$ cat src/rtl/bnn_pkg.sv
// Shared types and sizing constants for the BNN host-side stream loader.
package bnn_pkg;

    typedef enum logic [2:0] {
        IDLE,
        PRIME,
        START,
        STREAM,
        WAIT_ANS,
        DONE,
        ERR
    } loader_state_t;

    localparam int unsigned PIXEL_BITS  = 784;
    localparam int unsigned W1_BITS     = 72;
    localparam int unsigned W2_BITS     = 288;
    localparam int unsigned W3_BITS     = 1960;
    localparam int unsigned WEIGHT_BITS = W1_BITS + W2_BITS + W3_BITS;
    localparam int unsigned ANS_W       = 4;
    localparam int unsigned ANS_TIMEOUT = 65535;

endpackage

$ cat src/rtl/bnn_word_serializer.sv
// Two-deep word buffer (shift + holding register) that emits one bit per lane per cycle,
// MSB-first, and flags a byte-boundary reload that finds the holding register empty.
module bnn_word_serializer (
    input  logic        i_clk,
    input  logic        i_reset,
    input  logic        i_clear,
    input  logic        i_prime,
    input  logic        i_active,
    input  logic        i_shift_en,
    input  logic        i_words_left,
    input  logic [15:0] i_s_data,
    input  logic        i_s_valid,
    output logic        o_s_ready,
    output logic        o_accept,
    output logic        o_primed,
    output logic        o_underrun,
    output logic        o_bit_w,
    output logic        o_bit_p
);

    logic [15:0] r_shift;
    logic [15:0] r_hold;
    logic        r_shift_loaded;
    logic        r_hold_full;
    logic [2:0]  r_bit_idx;
    logic        w_to_shift;
    logic        w_reload;

    always_comb begin
        o_s_ready  = i_active && !r_hold_full && i_words_left;
        o_accept   = i_s_valid && o_s_ready;
        // Only the very first word of a load bypasses the holding register.
        w_to_shift = i_prime && !r_shift_loaded;
        w_reload   = i_shift_en && (r_bit_idx == 3'd7);
        o_underrun = w_reload && !r_hold_full && i_words_left;
        o_primed   = r_shift_loaded && r_hold_full;
        o_bit_w    = r_shift[15];
        o_bit_p    = r_shift[7];
    end

    always_ff @(posedge i_clk or posedge i_reset) begin
        if (i_reset) begin
            r_shift        <= '0;
            r_hold         <= '0;
            r_shift_loaded <= 1'b0;
            r_hold_full    <= 1'b0;
            r_bit_idx      <= '0;
        end else if (i_clear) begin
            r_shift_loaded <= 1'b0;
            r_hold_full    <= 1'b0;
            r_bit_idx      <= '0;
        end else begin
            if (o_accept && w_to_shift) begin
                r_shift        <= i_s_data;
                r_shift_loaded <= 1'b1;
            end else if (i_shift_en) begin
                r_shift <= w_reload ? r_hold : {r_shift[14:0], 1'b0};
            end

            if (o_accept && !w_to_shift) begin
                r_hold      <= i_s_data;
                r_hold_full <= 1'b1;
            end else if (w_reload) begin
                r_hold_full <= 1'b0;
            end

            if (i_shift_en) begin
                r_bit_idx <= r_bit_idx + 3'd1;
            end
        end
    end

endmodule

$ cat src/rtl/bnn_stream_loader.sv
// Host-side loader: prefetches two words, frames the serial pixel/weight load with mode,
// then waits for the classifier answer and holds it as a registered result.
module bnn_stream_loader #(
    parameter int unsigned PIXEL_BITS  = bnn_pkg::PIXEL_BITS,
    parameter int unsigned WEIGHT_BITS = bnn_pkg::WEIGHT_BITS,
    parameter int unsigned ANS_TIMEOUT = bnn_pkg::ANS_TIMEOUT
) (
    input  logic                      i_clk,
    input  logic                      i_reset,
    input  logic                      i_start,
    input  logic [15:0]               i_s_data,
    input  logic                      i_s_valid,
    output logic                      o_s_ready,
    output logic                      o_mode,
    output logic                      o_d_in_p,
    output logic                      o_d_in_w,
    input  logic [bnn_pkg::ANS_W-1:0] i_ans_in,
    input  logic                      i_ans_valid,
    output logic [bnn_pkg::ANS_W-1:0] o_result,
    output logic                      o_result_valid,
    output logic                      o_busy,
    output logic                      o_err_underrun,
    output logic                      o_err_timeout
);
    import bnn_pkg::*;

    localparam int unsigned WORDS = (WEIGHT_BITS + 7) / 8;
    localparam int unsigned BCW   = $clog2(WEIGHT_BITS + 1);
    localparam int unsigned WCW   = $clog2(WORDS + 1);
    localparam int unsigned TCW   = $clog2(ANS_TIMEOUT + 1);

    localparam logic [BCW-1:0] PIX_LIM  = BCW'(PIXEL_BITS);
    localparam logic [BCW-1:0] LAST_BIT = BCW'(WEIGHT_BITS - 1);
    localparam logic [WCW-1:0] WORDS_L  = WCW'(WORDS);
    localparam logic [TCW-1:0] TO_LAST  = TCW'(ANS_TIMEOUT - 1);

    loader_state_t      r_state;
    loader_state_t      w_next;
    logic [BCW-1:0]     r_bit_cnt;
    logic [WCW-1:0]     r_words;
    logic [TCW-1:0]     r_to_cnt;
    logic [ANS_W-1:0]   r_result;
    logic               r_result_valid;
    logic               r_err_underrun;
    logic               r_err_timeout;

    logic w_idle_like;
    logic w_start_ok;
    logic w_active;
    logic w_prime;
    logic w_stream;
    logic w_words_left;
    logic w_accept;
    logic w_primed;
    logic w_underrun;
    logic w_bit_w;
    logic w_bit_p;
    logic w_last_bit;
    logic w_to_expired;

    assign w_idle_like  = (r_state == IDLE) || (r_state == DONE) || (r_state == ERR);
    assign w_start_ok   = i_start && w_idle_like;
    assign w_prime      = (r_state == PRIME);
    assign w_stream     = (r_state == STREAM);
    assign w_active     = w_prime || (r_state == START) || w_stream;
    assign w_words_left = (r_words < WORDS_L);
    assign w_last_bit   = (r_bit_cnt == LAST_BIT);
    assign w_to_expired = (r_to_cnt == TO_LAST);

    bnn_word_serializer u_ser (
        .i_clk        (i_clk),
        .i_reset      (i_reset),
        .i_clear      (w_start_ok),
        .i_prime      (w_prime),
        .i_active     (w_active),
        .i_shift_en   (w_stream),
        .i_words_left (w_words_left),
        .i_s_data     (i_s_data),
        .i_s_valid    (i_s_valid),
        .o_s_ready    (o_s_ready),
        .o_accept     (w_accept),
        .o_primed     (w_primed),
        .o_underrun   (w_underrun),
        .o_bit_w      (w_bit_w),
        .o_bit_p      (w_bit_p)
    );

    always_comb begin
        w_next   = r_state;
        o_mode   = 1'b0;
        o_d_in_p = 1'b0;
        o_d_in_w = 1'b0;
        o_busy   = 1'b1;
        unique case (r_state)
            IDLE, DONE, ERR: begin
                o_busy = 1'b0;
                if (i_start) w_next = PRIME;
            end
            PRIME: begin
                if (w_primed) w_next = START;
            end
            START: begin
                o_mode = 1'b1;
                w_next = STREAM;
            end
            STREAM: begin
                o_mode   = 1'b1;
                o_d_in_w = w_bit_w;
                o_d_in_p = (r_bit_cnt < PIX_LIM) && w_bit_p;
                if (w_underrun)      w_next = ERR;
                else if (w_last_bit) w_next = WAIT_ANS;
            end
            WAIT_ANS: begin
                // An answer arriving on the timeout cycle still counts.
                if (i_ans_valid)       w_next = DONE;
                else if (w_to_expired) w_next = ERR;
            end
            default: w_next = IDLE;
        endcase
    end

    always_ff @(posedge i_clk or posedge i_reset) begin
        if (i_reset) begin
            r_state        <= IDLE;
            r_bit_cnt      <= '0;
            r_words        <= '0;
            r_to_cnt       <= '0;
            r_result       <= '0;
            r_result_valid <= 1'b0;
            r_err_underrun <= 1'b0;
            r_err_timeout  <= 1'b0;
        end else begin
            r_state <= w_next;
            if (w_start_ok) begin
                r_bit_cnt      <= '0;
                r_words        <= '0;
                r_to_cnt       <= '0;
                r_result       <= '0;
                r_result_valid <= 1'b0;
                r_err_underrun <= 1'b0;
                r_err_timeout  <= 1'b0;
            end else begin
                if (w_accept) r_words <= r_words + 1'b1;
                if (w_stream) r_bit_cnt <= r_bit_cnt + 1'b1;
                if (w_underrun) r_err_underrun <= 1'b1;
                if (r_state == WAIT_ANS) begin
                    if (i_ans_valid) begin
                        r_result       <= i_ans_in;
                        r_result_valid <= 1'b1;
                    end else if (w_to_expired) begin
                        r_err_timeout <= 1'b1;
                    end else begin
                        r_to_cnt <= r_to_cnt + 1'b1;
                    end
                end
            end
        end
    end

    assign o_result       = r_result;
    assign o_result_valid = r_result_valid;
    assign o_err_underrun = r_err_underrun;
    assign o_err_timeout  = r_err_timeout;

endmodule

$ cat config.mk
export PLATFORM = ihp-sg13g2
export DESIGN_NAME = bnn_stream_loader
export DESIGN_NICKNAME = d
export VERILOG_FILES = /design/src/rtl/bnn_pkg.sv /design/src/rtl/bnn_word_serializer.sv /design/src/rtl/bnn_stream_loader.sv
export SDC_FILE = /design/constraint.sdc
export NUM_CORES = 1
export LEC_CHECK = 0
export BUFFER_PORTS_ARGS = -buffer_cell sg13g2_buf_2
export CAP_MARGIN = 10
export CORE_AREA = 35 35 187 190
export CTS_CLUSTER_SIZE = 5
export DETAILED_ROUTE_END_ITERATION = 8
export DIE_AREA = 0 0 222 225
export GPL_ROUTABILITY_DRIVEN = 1
export GPL_TIMING_DRIVEN = 1
export PLACE_DENSITY_LB_ADDON = 0.1
export SETUP_SLACK_MARGIN = 0.5
export SKIP_CTS_REPAIR_TIMING = 1
export SLEW_MARGIN = 20
export SYNTH_ARGS = -nofsm -noshare
export SYNTH_HDL_FRONTEND = slang
export SYNTH_HIERARCHICAL = 1
export SYNTH_SLANG_ARGS = --single-unit
$ cat constraint.sdc
create_clock -name i_clk -period 1.7 [get_ports i_clk]
set_input_delay 0.17 -clock i_clk [delete_from_list [all_inputs] [get_ports i_clk]]
set_output_delay 0.17 -clock i_clk [all_outputs]
set_load 0.05 [all_outputs]
# Yosys cells after proc, flatten, opt, wreduce, memory -nomap -nowiden
# Index checks and enable logic that the tools add are counted.
dict set report totals {
  word_cells 113
  out_inout_bits 12
  register_bits 84
}
dict set report op_classes {
  order_cmp 2
  reduce_logical 37
  n_eq_ne 15
  n_bitwise 1
  n_mux 41
  n_addsub 4
}
# operator count
set ops {}
lappend ops {{$mux W16} 7}
lappend ops {{$mux W12} 2}
lappend ops {{$mux W3} 8}
lappend ops {{$mux W1} 18}
lappend ops {{$mux W9} 2}
lappend ops {{$add A16 B1 Y16 const B} 1}
lappend ops {{$eq A16 B16 Y1 const B} 1}
lappend ops {{$reduce_bool A2 Y1} 8}
lappend ops {{$pmux W3 S5} 1}
lappend ops {{$add A12 B1 Y12 const B} 1}
lappend ops {{$eq A12 B12 Y1 const B} 1}
lappend ops {{$eq A3 B3 Y1 const B} 4}
lappend ops {{$logic_and A1 B1 Y1} 12}
lappend ops {{$lt A12 B10 Y1 const B} 1}
lappend ops {{$mux W4} 3}
lappend ops {{$add A9 B1 Y9 const B} 1}
lappend ops {{$lt A9 B9 Y1 const B} 1}
lappend ops {{$eq A3 B2 Y1 const B} 2}
lappend ops {{$ne A3 B3 Y1 const B} 2}
lappend ops {{$reduce_and A2 Y1} 3}
lappend ops {{$reduce_and A3 Y1} 2}
lappend ops {{$logic_or A1 B1 Y1} 4}
lappend ops {{$ne A2 B1 Y1 const B} 2}
lappend ops {{$ne A2 B2 Y1 const B} 2}
lappend ops {{9 further kinds} 11}

# Depth between registers and ports, before layout
# Gate-level depths: netlist of run 1.
dict set report logic_depth {
  ltp_word 9
  ltp_mapped 12
  mapped_depth_nobuf 9
}

# Modules after synthesis
# Netlist of run 1, hierarchy kept.
# module seq_area_each_um2 area_per_inst_um2 cells_per_inst instances
set by_module_without_submodules {}
lappend by_module_without_submodules {bnn_stream_loader 2302.5 4679.3 281 1}
lappend by_module_without_submodules {bnn_word_serializer 1812.6 3275.0 177 1}

# Least setup slack after synthesis of run 1
# No wires, ideal clock.
dict set report synth_timing {
  kind {flip-flop to flip-flop}
  from {register r_state[2]}
  to {register u_ser.r_hold[13]}
  stages_incl_launch_ff 12
  path_slack_ns 0.120
  path_buffers 6
  t_required_ns 1.578
  t_arrival_ns 1.458
  path_cell_list {dfrbpq_1 > buf_8 > xor2_1 > o21ai_1 > and2_1 > buf_8 > buf_8 > buf_2 > nor4_1 > buf_2 > buf_8 > mux2_1}
}
dict set report synth_via {
  word_cells_on_any_way 19
}
# item line
set synth_lines {}
lappend synth_lines {{start, declared} bnn_stream_loader.sv:37} ;# loader_state_t r_state;
lappend synth_lines {{start signal, assigned} bnn_stream_loader.sv:133} ;# r_state <= w_next;
lappend synth_lines {{$eq A3 B3 Y1 / $logic_not A3 Y1 (equally long branches)} bnn_stream_loader.sv:61} ;# assign w_idle_like = (r_state == IDLE) || (r_state == DONE) || (r_state == ERR);
lappend synth_lines {{$logic_or A1 B1 Y1} bnn_stream_loader.sv:61}
lappend synth_lines {{$logic_or A1 B1 Y1 (*)} bnn_stream_loader.sv:61}
lappend synth_lines {{$logic_and A1 B1 Y1 (*)} bnn_stream_loader.sv:62} ;# assign w_start_ok = i_start && w_idle_like;
lappend synth_lines {{net w_start_ok} bnn_stream_loader.sv:48} ;# logic w_start_ok;
lappend synth_lines {{$not A1 Y1 (no source line) (*)} n/a}
lappend synth_lines {{$reduce_and A2 Y1 (no source line) (*)} n/a}
lappend synth_lines {{end signal, assigned} bnn_word_serializer.sv:61} ;# r_hold <= i_s_data;
lappend synth_lines {{end, declared} bnn_word_serializer.sv:22} ;# logic [15:0] r_hold;
# The timed path passes the listed nets; every way through them passes the cells marked *.
# A chain may end at the register's enable or synchronous reset.

# Final worst setup path of run 1
dict set report layout_timing {
  from {register r_words[3]}
  to {register u_ser.r_shift[0]}
}
dict set report layout_via {
  elab_chain_cells 6
  word_cells_on_any_way 7
}
# item line
set layout_rtl {}
lappend layout_rtl {{start, declared} bnn_stream_loader.sv:40} ;# logic [WCW-1:0] r_words;
lappend layout_rtl {{start signal, assigned} bnn_stream_loader.sv:143} ;# if (w_accept) r_words <= r_words + 1'b1;
lappend layout_rtl {{$lt A9 B9 Y1 (*)} bnn_stream_loader.sv:66} ;# assign w_words_left = (r_words < WORDS_L);
lappend layout_rtl {{net w_words_left} bnn_stream_loader.sv:52} ;# logic w_words_left;
lappend layout_rtl {{$logic_and A1 B1 Y1 (*)} bnn_word_serializer.sv:30} ;# o_s_ready = i_active && !r_hold_full && i_words_left;
lappend layout_rtl {{$logic_and A1 B1 Y1 (*)} bnn_word_serializer.sv:31} ;# o_accept = i_s_valid && o_s_ready;
lappend layout_rtl {{$logic_and A1 B1 Y1 (*)} bnn_word_serializer.sv:53} ;# if (o_accept && w_to_shift) begin
lappend layout_rtl {{$reduce_bool A2 Y1 (no source line)} n/a}
lappend layout_rtl {{$reduce_and A2 Y1 (no source line)} n/a}
lappend layout_rtl {{end signal, assigned} bnn_word_serializer.sv:54} ;# r_shift <= i_s_data;
lappend layout_rtl {{end signal, assigned} bnn_word_serializer.sv:57} ;# r_shift <= w_reload ? r_hold : {r_shift[14:0], 1'b0};
lappend layout_rtl {{end, declared} bnn_word_serializer.sv:21} ;# logic [15:0] r_shift;
# Marks and branches as above.

==> results.txt, run 1 <==
outcome = complete, but fails checks
failing checks = fanout limit
area grow syn2layout = 24.11%
post-synthesis cell area = 7954 um2
worst hold path type = in -> reg
max-fanout violation count = 1
Syn. warnings = 4
final worst slack = 0.3375 ns
Mean Syn Cell Area = 17.37 um2
Ports = 37
Cells after DPL = 517
share of layout cells above drive strength 1 = 22.71%
HPWL after detailed placement = 10460 um
pre-CTS setup slack = 0.1902 ns
die width = 222 um
internal power = 0.005825 W
Finish-stage setup viols = 0
fin crit share = 80.15%
Worst R2R Path Depth = 10
fmax = 0.7340 GHz
register area share after synthesis = 51.73%
Final nets = 602
root buffer cell = buf_8
first-pass GRT wire length = 22300 um
starting density of the core = 34.68%
Net Switching = 0.001833 W
port buffer count = 36
Worst Hold Depth = 3
number of global-route vias before repair = 3502
initial drt markers = 102
Worst Path Arrival = 1.55 ns
final wirelength = 14240 um
worst-path maximum fanout = 6
num rows = 40
Worst-Skew Late Latency = 0.30 ns
Seq cells post-synth = 84
Die Footprint = 49950 um2
post-synthesis cell type count = 33
Reg power frac = 47.8%
max-cap violations = 0
P_leak = 870.9 nW
Switching Share = 23.93%
GRT Overall Usage = 3.873%
startpoint types = flop
H-tree depth = 4
via count = 3443
setup slack, reg-to-reg = 0.34 ns
worst rel slew slack = 90.12%
min Tclk post-route = 1.362 ns
WS Path Type = reg -> reg
Hold Vio Cnt, Final = 0
Cells after Synth = 458
ranking of synthesized cells by area = dfrbpq_1 52%, nor2_1 6.9%, mux2_1 4.1%
cell taking the most area after synthesis = dfrbpq_1
CP required = 1.89 ns
DRT Pass-1 Iters = 4
CTS tree = done
GRT overflow = 0
# Taps = 0
Via density = 5.836
worst clock skew = 0.01012 ns
Fin Setup TNS = 0 ns
RSZ-0062 raised after global routing = yes
post-route DRC violation count = 0
pwr/cell area = 775.8 nW/um2
Slew @ Worst Pin = 0.2478 ns
Gate power share = 24.7%
Yosys top cell area share = 51.73%
die span in y = 225 um
initial antenna violation count = 0
max-slew violations = 0
Clk pwr share = 27.5%
most frequent cells in the layout = 77 x dfrbpq_1, 67 x nor2_1, 54 x buf_1, 50 x buf_2, 47 x inv_1
final hold slack = 0.02563 ns
Worst-path clk slew = 0.03 ns
Net Count, Synth = 483
WL/cell = 24.14 um
Bufs on Longest Clock Path = 2
gpl congestion = 0.4802
most common cell after layout, fill and taps aside = dfrbpq_1
pin count of the biggest net entering global routing = 17
Post-Layout Cell Count = 590
CTS sink count = 84
# diodes = 0
maximum vdd drop = 7.635 mV
final core occ = 43.05%
Worst setup EP type = flop
core area = 22930 um2
total CTS buffers = 17
Post-DRT Antenna Nets = 0
==> sequential cells by signal, indices dropped and copies added (netlist names), 3 cells and up <==
signal	count
o_result	4
r_to_cnt	16
r_state	3
u_ser/r_hold	16
u_ser/r_bit_idx	3
u_ser/r_shift	16
r_bit_cnt	12
r_words	9
==> cells by family (layout without fill, tap and decap cells) <==
logic type	count (synthesis)	after routing	synth area share, %
muxes	19	19	4.357
DFF	84	84	51.73
xor gates and xnor gates	30	30	5.474
and+or+nand+nor	191	191	21.46
buffers and inverters	63	195	7.710
AOI/OAI and AO/OA	71	71	9.261
==> final cells by class <==
type / count / area, um2
Clock buffer: 20 / 771.1
Clock inverter: 12 / 65.32
Fill cell: 1435 / 13060
Inverter: 36 / 208.7
Multi-Input combinational cell: 311 / 3389
Sequential cell: 84 / 4128
Timing Repair Buffer: 127 / 1310
==> layer usage <==
layer | share of wire (%) | routed length (um) | global-route usage, %
Metal5 | 0 | 0 | 0
Metal4 | 0.46 | 66 | 0
Metal3 | 44 | 6223 | 6.325
Metal2 | 56 | 7952 | 9.444
==> power groups by stage <==
stage	logic, W	registers (W)	clock network (W)
2_1_floorplan	0.00139	0.00367	0
3_3_place_gp	0.00154	0.00369	0
3_5_place_dp	0.00155	0.00369	0
4_1_cts	0.00156	0.00367	0.00216
5_1_grt	0.00210	0.00370	0.00223
6_report	0.00189	0.00366	0.00211
==> stage by stage <==
| stage | power [W] | instance area, um2 |
|---|---|---|
| after global placement | 0.005228 | 8364 |
| after detailed placement | 0.005239 | 8364 |
| final | 0.007659 | 9872 |
| after CTS | 0.007390 | 9201 |
| after global routing | 0.008039 | 9872 |
| after floorplan | 0.005058 | 8216 |
==> synth_stat cells <==
master,instances
a21o_1,1
a21oi_1,32
a221oi_1,16
a22oi_1,1
and2_1,4
and3_1,1
and4_1,5
buf_1,5
buf_16,2
buf_2,10
buf_4,4
buf_8,6
dfrbpq_1,84
inv_1,36
mux2_1,18
mux2_2,1
nand2_1,23
nand2b_1,4
nand2b_2,2
nand3_1,12
nand3b_1,3
nand4_1,12
nor2_1,76
nor2b_1,10
nor3_1,9
nor3_2,2
nor4_1,14
o21ai_1,21
or2_1,4
or3_1,9
or4_2,1
xnor2_1,20
xor2_1,10
==> path summary, 6_finish.rpt <==
| kind | from | to |
|---|---|---|
| setup / recovery | r_words[3]$_DFFE_PP0P_ | u_ser/r_shift[0]$_DFFE_PP0P_ |
| hold / removal | i_ans_in[0] | o_result[0]$_DFFE_PP0P_ |
| setup reg to reg | r_words[3]$_DFFE_PP0P_ | u_ser/r_shift[0]$_DFFE_PP0P_ |
| hold reg to reg | o_err_timeout$_DFFE_PP0P_ | o_err_timeout$_DFFE_PP0P_ |
| max in group asynchronous | i_reset | r_words[2]$_DFFE_PP0P_ |
| min in group asynchronous | i_reset | u_ser/r_shift[4]$_DFFE_PP0P_ |
==> critical path, cell delays in order, from the launching register on <==
cell	delay [ns]
dfrbpq_2	0.19
nor4_2	0.13
nor2b_1	0.05
o21ai_1	0.12
nand2b_2	0.11
buf_1	0.10
nor3_2	0.09
buf_2	0.11
buf_2	0.08
mux2_2	0.17
a21o_1	0.10
Power figures use the tool's default switching activity.
==> run 2: changes to the inputs <==
Settings changed: ABC_AREA from default to 1.
Clock period 1.7 ns to 1.1 ns, I/O delays scaled along.
==> results.txt, run 2 <==
GRT overflow = 0 (unchanged)
area grow syn2layout = 50.22% (was 24.11%)
post-route DRC violation count = 0 (unchanged)
die span in y = 225 um (unchanged)
Commonest cells post-synth = 132 x nand2_1, 84 x dfrbpq_1, 76 x nor2_1, 56 x inv_1, 46 x nor3_1 (was 84 x dfrbpq_1, 76 x nor2_1, 36 x inv_1, 32 x a21oi_1, 23 x nand2_1)
maximum vdd drop = 24.67 mV (was 7.635 mV)
Post-Layout Cell Count = 790 (was 590)
pwr/cell area = 1078 nW/um2 (was 775.8 nW/um2)
Net Count, Synth = 578 (was 483)
fmax = 0.7364 GHz (was 0.7340 GHz)
top-count cell post-synth = nand2_1 (was dfrbpq_1)
Post-DRT Antenna Nets = 0 (unchanged)
final core occ = 52.18% (was 43.05%)
Reg power frac = 43.5% (was 47.8%)
HPWL after detailed placement = 12070 um (was 10460 um)
outcome = complete, but fails checks (unchanged)
P_leak = 776.3 nW (was 870.9 nW)
Syn. warnings = 4 (unchanged)
startpoint types = flop (unchanged)
Worst setup EP type = flop (unchanged)
Critical Path Stages = 12 (was 10)
Bufs on Longest Clock Path = 2 (unchanged)
pre-CTS setup slack = -0.2613 ns (was 0.1902 ns)
worst-path maximum fanout = 3 (was 6)
worst hold path type = in -> reg (unchanged)
Fin Setup TNS = -10.03 ns (was 0 ns)
cell taking the most area after synthesis = dfrbpq_1 (unchanged)
Die Footprint = 49950 um2 (unchanged)
max-slew violations = 0 (unchanged)
Worst-path clk slew = 0.03 ns (about the same)
Hold Vio Cnt, Final = 0 (unchanged)
gpl congestion = 0.5121 (was 0.4802)
number of global-route vias before repair = 4121 (was 3502)
share of layout cells above drive strength 1 = 37.59% (was 22.71%)
Switching Share = 25.26% (was 23.93%)
CTS sink count = 84 (unchanged)
worst rel slew slack = 90.91% (was 90.12%)
total CTS buffers = 17 (unchanged)
pin count of the biggest net entering global routing = 17 (unchanged)
final wirelength = 15780 um (was 14240 um)
Worst Path Arrival = 1.53 ns (was 1.55 ns)
Worst Hold Depth = 3 (unchanged)
CP required = 1.27 ns (was 1.89 ns)
most frequent cells in the layout = 108 x buf_1, 89 x nand2_1, 76 x dfrbpq_1, 72 x nand2_2, 61 x nor2_1 (was 77 x dfrbpq_1, 67 x nor2_1, 54 x buf_1, 50 x buf_2, 47 x inv_1)
# diodes = 0 (unchanged)
post-synthesis cell type count = 30 (was 33)
delay-heaviest family, CP = simple AND/OR/NAND/NOR gates (unchanged)
# Taps = 0 (unchanged)
most common cell after layout, fill and taps aside = buf_1 (was dfrbpq_1)
Crit path top cell by count = nor2_2 (was buf_2)
fin crit share = 123.5% (was 80.15%)
Via density = 5.056 (was 5.836)
Cells after Synth = 553 (was 458)
Worst R2R Path Depth = 12 (was 10)
root buffer cell = buf_8 (unchanged)
max-cap violations = 0 (unchanged)
Gate power share = 31.2% (was 24.7%)
Seq cells post-synth = 84 (unchanged)
die width = 222 um (unchanged)
Worst-Skew Late Latency = 0.30 ns (about the same)
ranking of synthesized cells by area = dfrbpq_1 52%, nand2_1 12%, nor2_1 6.9% (was dfrbpq_1 52%, nor2_1 6.9%, mux2_1 4.1%)
GRT Overall Usage = 4.200% (was 3.873%)
WL/cell = 19.98 um (was 24.14 um)
CTS tree = done (unchanged)
RSZ-0062 raised after global routing = yes (unchanged)
num rows = 40 (unchanged)
slowest cell on the critical path = dfrbpq_1 (was dfrbpq_2)
via count = 3994 (was 3443)
final worst slack = -0.2580 ns (was 0.3375 ns)
Finish-stage setup viols = 69 (was 0)
Primary FF master, synth = dfrbpq_1 (unchanged)
min Tclk post-route = 1.358 ns (was 1.362 ns)
WP buf/inv = 1 (was 3)
max-fanout violation count = 1 (unchanged)
final hold slack = 0.008302 ns (was 0.02563 ns)
Ports = 37 (unchanged)
H-tree depth = 4 (unchanged)
post-synthesis cell area = 7967 um2 (was 7954 um2)
worst clock skew = 0.004330 ns (was 0.01012 ns)
port buffer count = 36 (unchanged)
initial drt markers = 98 (was 102)
setup slack, reg-to-reg = -0.26 ns (was 0.34 ns)
WS Path Type = reg -> reg (unchanged)
Final nets = 803 (was 602)
Cells after DPL = 717 (was 517)
initial antenna violation count = 0 (unchanged)
Mean Syn Cell Area = 14.41 um2 (was 17.37 um2)
Net Switching = 0.003258 W (was 0.001833 W)
Slew @ Worst Pin = 0.2278 ns (was 0.2478 ns)
Yosys top cell area share = 51.65% (was 51.73%)
DRT Pass-1 Iters = 4 (unchanged)
core area = 22930 um2 (unchanged)
internal power = 0.009640 W (was 0.005825 W)
filler instances = 1330 (was 1435)
Clk pwr share = 25.3% (was 27.5%)
register area share after synthesis = 51.65% (was 51.73%)
first-pass GRT wire length = 24570 um (was 22300 um)
critical-path cell list = nor4_2 > o21ai_1 > nand2_1 > nand3_1 > nor2_2 > and3_1 > nand2_2 > buf_1 > nor2_2 > and2_2 > nor2_1 > nor3_1 (was nor4_2 > nor2b_1 > o21ai_1 > nand2b_2 > buf_1 > nor3_2 > buf_2 > buf_2 > mux2_2 > a21o_1)
Max stage delay on crit path = 0.18 ns (was 0.19 ns)
failing checks = fanout limit, setup timing (was fanout limit)
starting density of the core = 34.74% (was 34.68%)
Largest regs = r_to_cnt x16, u_ser/r_hold x16, u_ser/r_shift x16 (unchanged)
run 2: layer usage:
layer | routed length, um | vias to the layer above | track usage [%] | part of all wire [%]
Metal3 | 7142 | 32 | 7.476 | 45
Metal1 | - | 2278 | - | -
Metal2 | 8497 | 1684 | 9.479 | 54
Metal4 | 143 | 0 | 0 | 0.91
Metal5 | 0 | - | 0 | 0
run 2: through the flow:
| stage | instance area (um2) | power (W) |
|---|---|---|
| floorplan | 8535 | 0.007757 |
| global placement | 9809 | 0.008716 |
| detailed placement | 9809 | 0.008759 |
| CTS | 10640 | 0.01207 |
| global route | 11970 | 0.01353 |
| finish | 11970 | 0.01290 |
run 2: area by class of cell:
cell class / count / area (um2) / area share [%]
clock buffer: 19 / 763.9 / 6.383
timing repair buffer: 223 / 2747 / 22.95
inverter: 59 / 408.2 / 3.411
multi-input combinational: 393 / 3854 / 32.20
sequential: 84 / 4130 / 34.51
clock inverter: 12 / 65.32 / 0.5458
run 2: logic make-up after synthesis:
family / count (synthesis) / share of synthesized area (%)
simple gates: 337 / 35.37
flops: 84 / 51.65
buf+inv: 76 / 6.377
compound gates: 54 / 6.240
xor+xnor: 2 / 0.3644
run 2: power groups by stage:
stage,sequential (W),clock (W),combinational (W)
after CTS,0.00560,0.00333,0.00314
after global routing,0.00567,0.00347,0.00439
after floorplan,0.00566,0,0.00209
after global placement,0.00562,0,0.00309
after detailed placement,0.00564,0,0.00312
final,0.00561,0.00326,0.00402
run 2: path summary, 6_finish.rpt:
path | endpoint | from
min in group asynchronous | u_ser/r_hold[11]$_DFFE_PP0P_ | i_reset
max | r_words[5]$_DFFE_PP0P_ | r_words[1]$_DFFE_PP0P_
max in group asynchronous | r_bit_cnt[6]$_DFFE_PP0P_ | i_reset
min | u_ser/r_hold[10]$_DFFE_PP0P_ | i_s_data[10]
min reg2reg | u_ser/r_hold[2]$_DFFE_PP0P_ | u_ser/r_hold[2]$_DFFE_PP0P_
max reg2reg | r_words[5]$_DFFE_PP0P_ | r_words[1]$_DFFE_PP0P_
run 2: worst min-delay path: stages:
cell	delay, ns
buf_2	0.06
inv_1	0.03
o21ai_1	0.06
==> run 3: changes to the inputs <==
Settings changed: CORE_AREA 35 35 187 190 to 35 35 174 205, CTS_CLUSTER_DIAMETER from default to 80, DIE_AREA 0 0 222 225 to 0 0 209 240.
==> results.txt, run 3 (synthesized netlist as in run 2, its figures left out) <==
outcome = complete, but fails checks (unchanged)
failing checks = fanout limit, setup timing (unchanged)
Worst Hold Depth = 3 (unchanged)
die width = 209 um (was 222 um)
min Tclk post-route = 1.354 ns (was 1.358 ns)
max-cap violations = 0 (unchanged)
CTS sink count = 84 (unchanged)
Worst-Skew Late Latency = 0.30 ns (about the same)
final wirelength = 16570 um (was 15780 um)
number of global-route vias before repair = 4179 (was 4121)
max-fanout violation count = 1 (unchanged)
Post-DRT Antenna Nets = 0 (unchanged)
Net Switching = 0.003346 W (was 0.003258 W)
num rows = 44 (was 40)
Hold Path Sink = u_ser/r_hold[14]$_DFFE_PP0P_ (was u_ser/r_hold[10]$_DFFE_PP0P_)
die span in y = 240 um (was 225 um)
via count = 4094 (was 3994)
Die Footprint = 50160 um2 (was 49950 um2)
starting density of the core = 34.53% (was 34.74%)
first-pass GRT wire length = 25220 um (was 24570 um)
CTS tree = done (unchanged)
total CTS buffers = 17 (unchanged)
setup slack, reg-to-reg = -0.25 ns (was -0.26 ns)
worst clock skew = 0.005241 ns (was 0.004330 ns)
# diodes = 0 (unchanged)
fmax = 0.7383 GHz (was 0.7364 GHz)
Ports = 37 (unchanged)
RSZ-0062 raised after global routing = yes (unchanged)
wire length on Metal3 = 7017 um (was 7142 um)
maximum vdd drop = 32.26 mV (was 24.67 mV)
CP required = 1.27 ns (about the same)
startpoint types = flop (unchanged)
Bufs on Longest Clock Path = 2 (unchanged)
Gate power share = 32.1% (was 31.2%)
worst rel slew slack = 90.32% (was 90.91%)
initial drt markers = 138 (was 98)
Reg power frac = 42.9% (was 43.5%)
Hold Vio Cnt, Final = 0 (unchanged)
Fin Setup TNS = -10.97 ns (was -10.03 ns)
GRT overflow = 0 (unchanged)
Final nets = 806 (was 803)
share of layout cells above drive strength 1 = 41.06% (was 37.59%)
Switching Share = 25.56% (was 25.26%)
P_leak = 782.3 nW (was 776.3 nW)
DRT Pass-1 Iters = 4 (unchanged)
length of routed wiring on Metal2 = 9440 um (was 8497 um)
DP Area = 9763 um2 (was 9809 um2)
Via density = 5.156 (was 5.056)
GRT Overall Usage = 4.261% (was 4.200%)
# Taps = 0 (unchanged)
core area = 23070 um2 (was 22930 um2)
pin count of the biggest net entering global routing = 17 (unchanged)
routed wl Metal4 = 107 um (was 143 um)
max-slew violations = 0 (unchanged)
root buffer cell = buf_8 (unchanged)
worst-path maximum fanout = 3 (unchanged)
Worst R2R Path Depth = 12 (unchanged)
Slew @ Worst Pin = 0.2428 ns (was 0.2278 ns)
Worst setup EP type = flop (unchanged)
HPWL after detailed placement = 12300 um (was 12070 um)
area grow syn2layout = 51.49% (was 50.22%)
Finish-stage setup viols = 79 (was 69)
worst hold path type = in -> reg (unchanged)
pwr/cell area = 1085 nW/um2 (was 1078 nW/um2)
r2r endpoint = r_words[8]$_DFFE_PP0P_ (was r_words[5]$_DFFE_PP0P_)
H-tree depth = 4 (unchanged)
most common cell after layout, fill and taps aside = buf_1 (unchanged)
Design Area, Final = 12070 um2 (was 11970 um2)
Largest regs = r_to_cnt x16, u_ser/r_hold x16, u_ser/r_shift x16 (unchanged)
most frequent cells in the layout = 113 x buf_1, 102 x nand2_2, 72 x dfrbpq_1, 59 x nand2_1, 58 x nor2_1 (was 108 x buf_1, 89 x nand2_1, 76 x dfrbpq_1, 72 x nand2_2, 61 x nor2_1)
gpl congestion = 0.5028 (was 0.5121)
Worst-path clk slew = 0.03 ns (about the same)
hold_sp = i_s_data[14] (was i_s_data[10])
initial antenna violation count = 0 (unchanged)
internal power = 0.009744 W (was 0.009640 W)
post-route DRC violation count = 0 (unchanged)
port buffer count = 36 (unchanged)
fin crit share = 123.1% (was 123.5%)
WS Path Type = reg -> reg (unchanged)
reg2reg start = r_words[1]$_DFFE_PP0P_ (unchanged)
Clk pwr share = 25.0% (was 25.3%)
Worst Path Arrival = 1.52 ns (was 1.53 ns)
final worst slack = -0.2545 ns (was -0.2580 ns)
WL/cell = 20.86 um (was 19.98 um)
==> run 3: changes by cell type in the layout (fill, tap and decap cells not counted), moves of 3 or more <==
cell / previous run / this run
nor2_2: 25 / 28
nand2_1: 89 / 59
buf_1: 108 / 113
dfrbpq_2: 8 / 12
nand2_2: 72 / 102
buf_4: 11 / 8
nor2_1: 61 / 58
dfrbpq_1: 76 / 72
==> run 3: layer usage <==
| metal | GRT usage (%) | vias to the layer above | share of wire, % |
|---|---|---|---|
| Metal5 | 0 | - | 0 |
| Metal4 | 0 | 0 | 0.65 |
| Metal3 | 6.922 | 32 | 42 |
| Metal2 | 10.50 | 1778 | 57 |
| Metal1 | - | 2284 | - |
==> run 3: cell type report <==
class,count,area [um2]
Timing Repair Buffer,226,2772
Sequential cell,84,4137
Inverter,59,382.8
Clock buffer,20,771.1
Multi-Input combinational cell,393,3941
Clock inverter,12,65.32
Fill cell,1323,11000
==> run 3: critical path, cell delays in order (launching register included) <==
cell and delay, ns:
dfrbpq_2 0.18, nor4_2 0.13, o21ai_1 0.08, nand2_1 0.05, nand3_1 0.11, nor2_2 0.10, and3_1 0.14, nand2_2 0.06
nor3_2 0.10, nand2_2 0.08, nor2b_2 0.07, o21ai_1 0.06, a21oi_1 0.07
==> run 3: power by group through the flow <==
stage	logic (W)	clock network (W)	registers, W
2_1_floorplan	0.00209	0	0.00566
3_3_place_gp	0.00304	0	0.00562
3_5_place_dp	0.00308	0	0.00564
4_1_cts	0.00310	0.00334	0.00560
5_1_grt	0.00454	0.00345	0.00569
6_report	0.00420	0.00328	0.00562
==> run 3: how the worst max path moves through the flow <==
stage,endpoint,startpoint,slack (ns),cells past startpoint
6_report,r_words[8]$_DFFE_PP0P_,r_words[1]$_DFFE_PP0P_,-0.25,12
4_1_cts,o_d_in_p,r_state[1]$_DFFE_PP0P_,-0.34,7
3_5_place_dp,r_words[5]$_DFFE_PP0P_,r_words[1]$_DFFE_PP0P_,-0.25,12
5_1_grt,r_words[8]$_DFFE_PP0P_,r_words[1]$_DFFE_PP0P_,-0.36,12
3_3_place_gp,r_words[8]$_DFFE_PP0P_,r_words[1]$_DFFE_PP0P_,-0.22,12
2_1_floorplan,r_state[2]$_DFFE_PP0P_,r_state[1]$_DFFE_PP0P_,-0.39,12
==> run 3: metrics by stage <==
stage	worst slack (ns)	util (%)	instances	hold WS [ns]	total power, W
after floorplan	-0.3855	-	553	0.2198	0.007757
after global placement	-0.2156	42.32	713	0.2777	0.008664
after global routing	-0.3650	52.31	794	0.003470	0.01367
after detailed placement	-0.2511	42.32	713	0.2808	0.008717
after CTS	-0.3371	45.94	745	-0.02552	0.01204
final	-0.2545	52.31	794	0.003356	0.01309
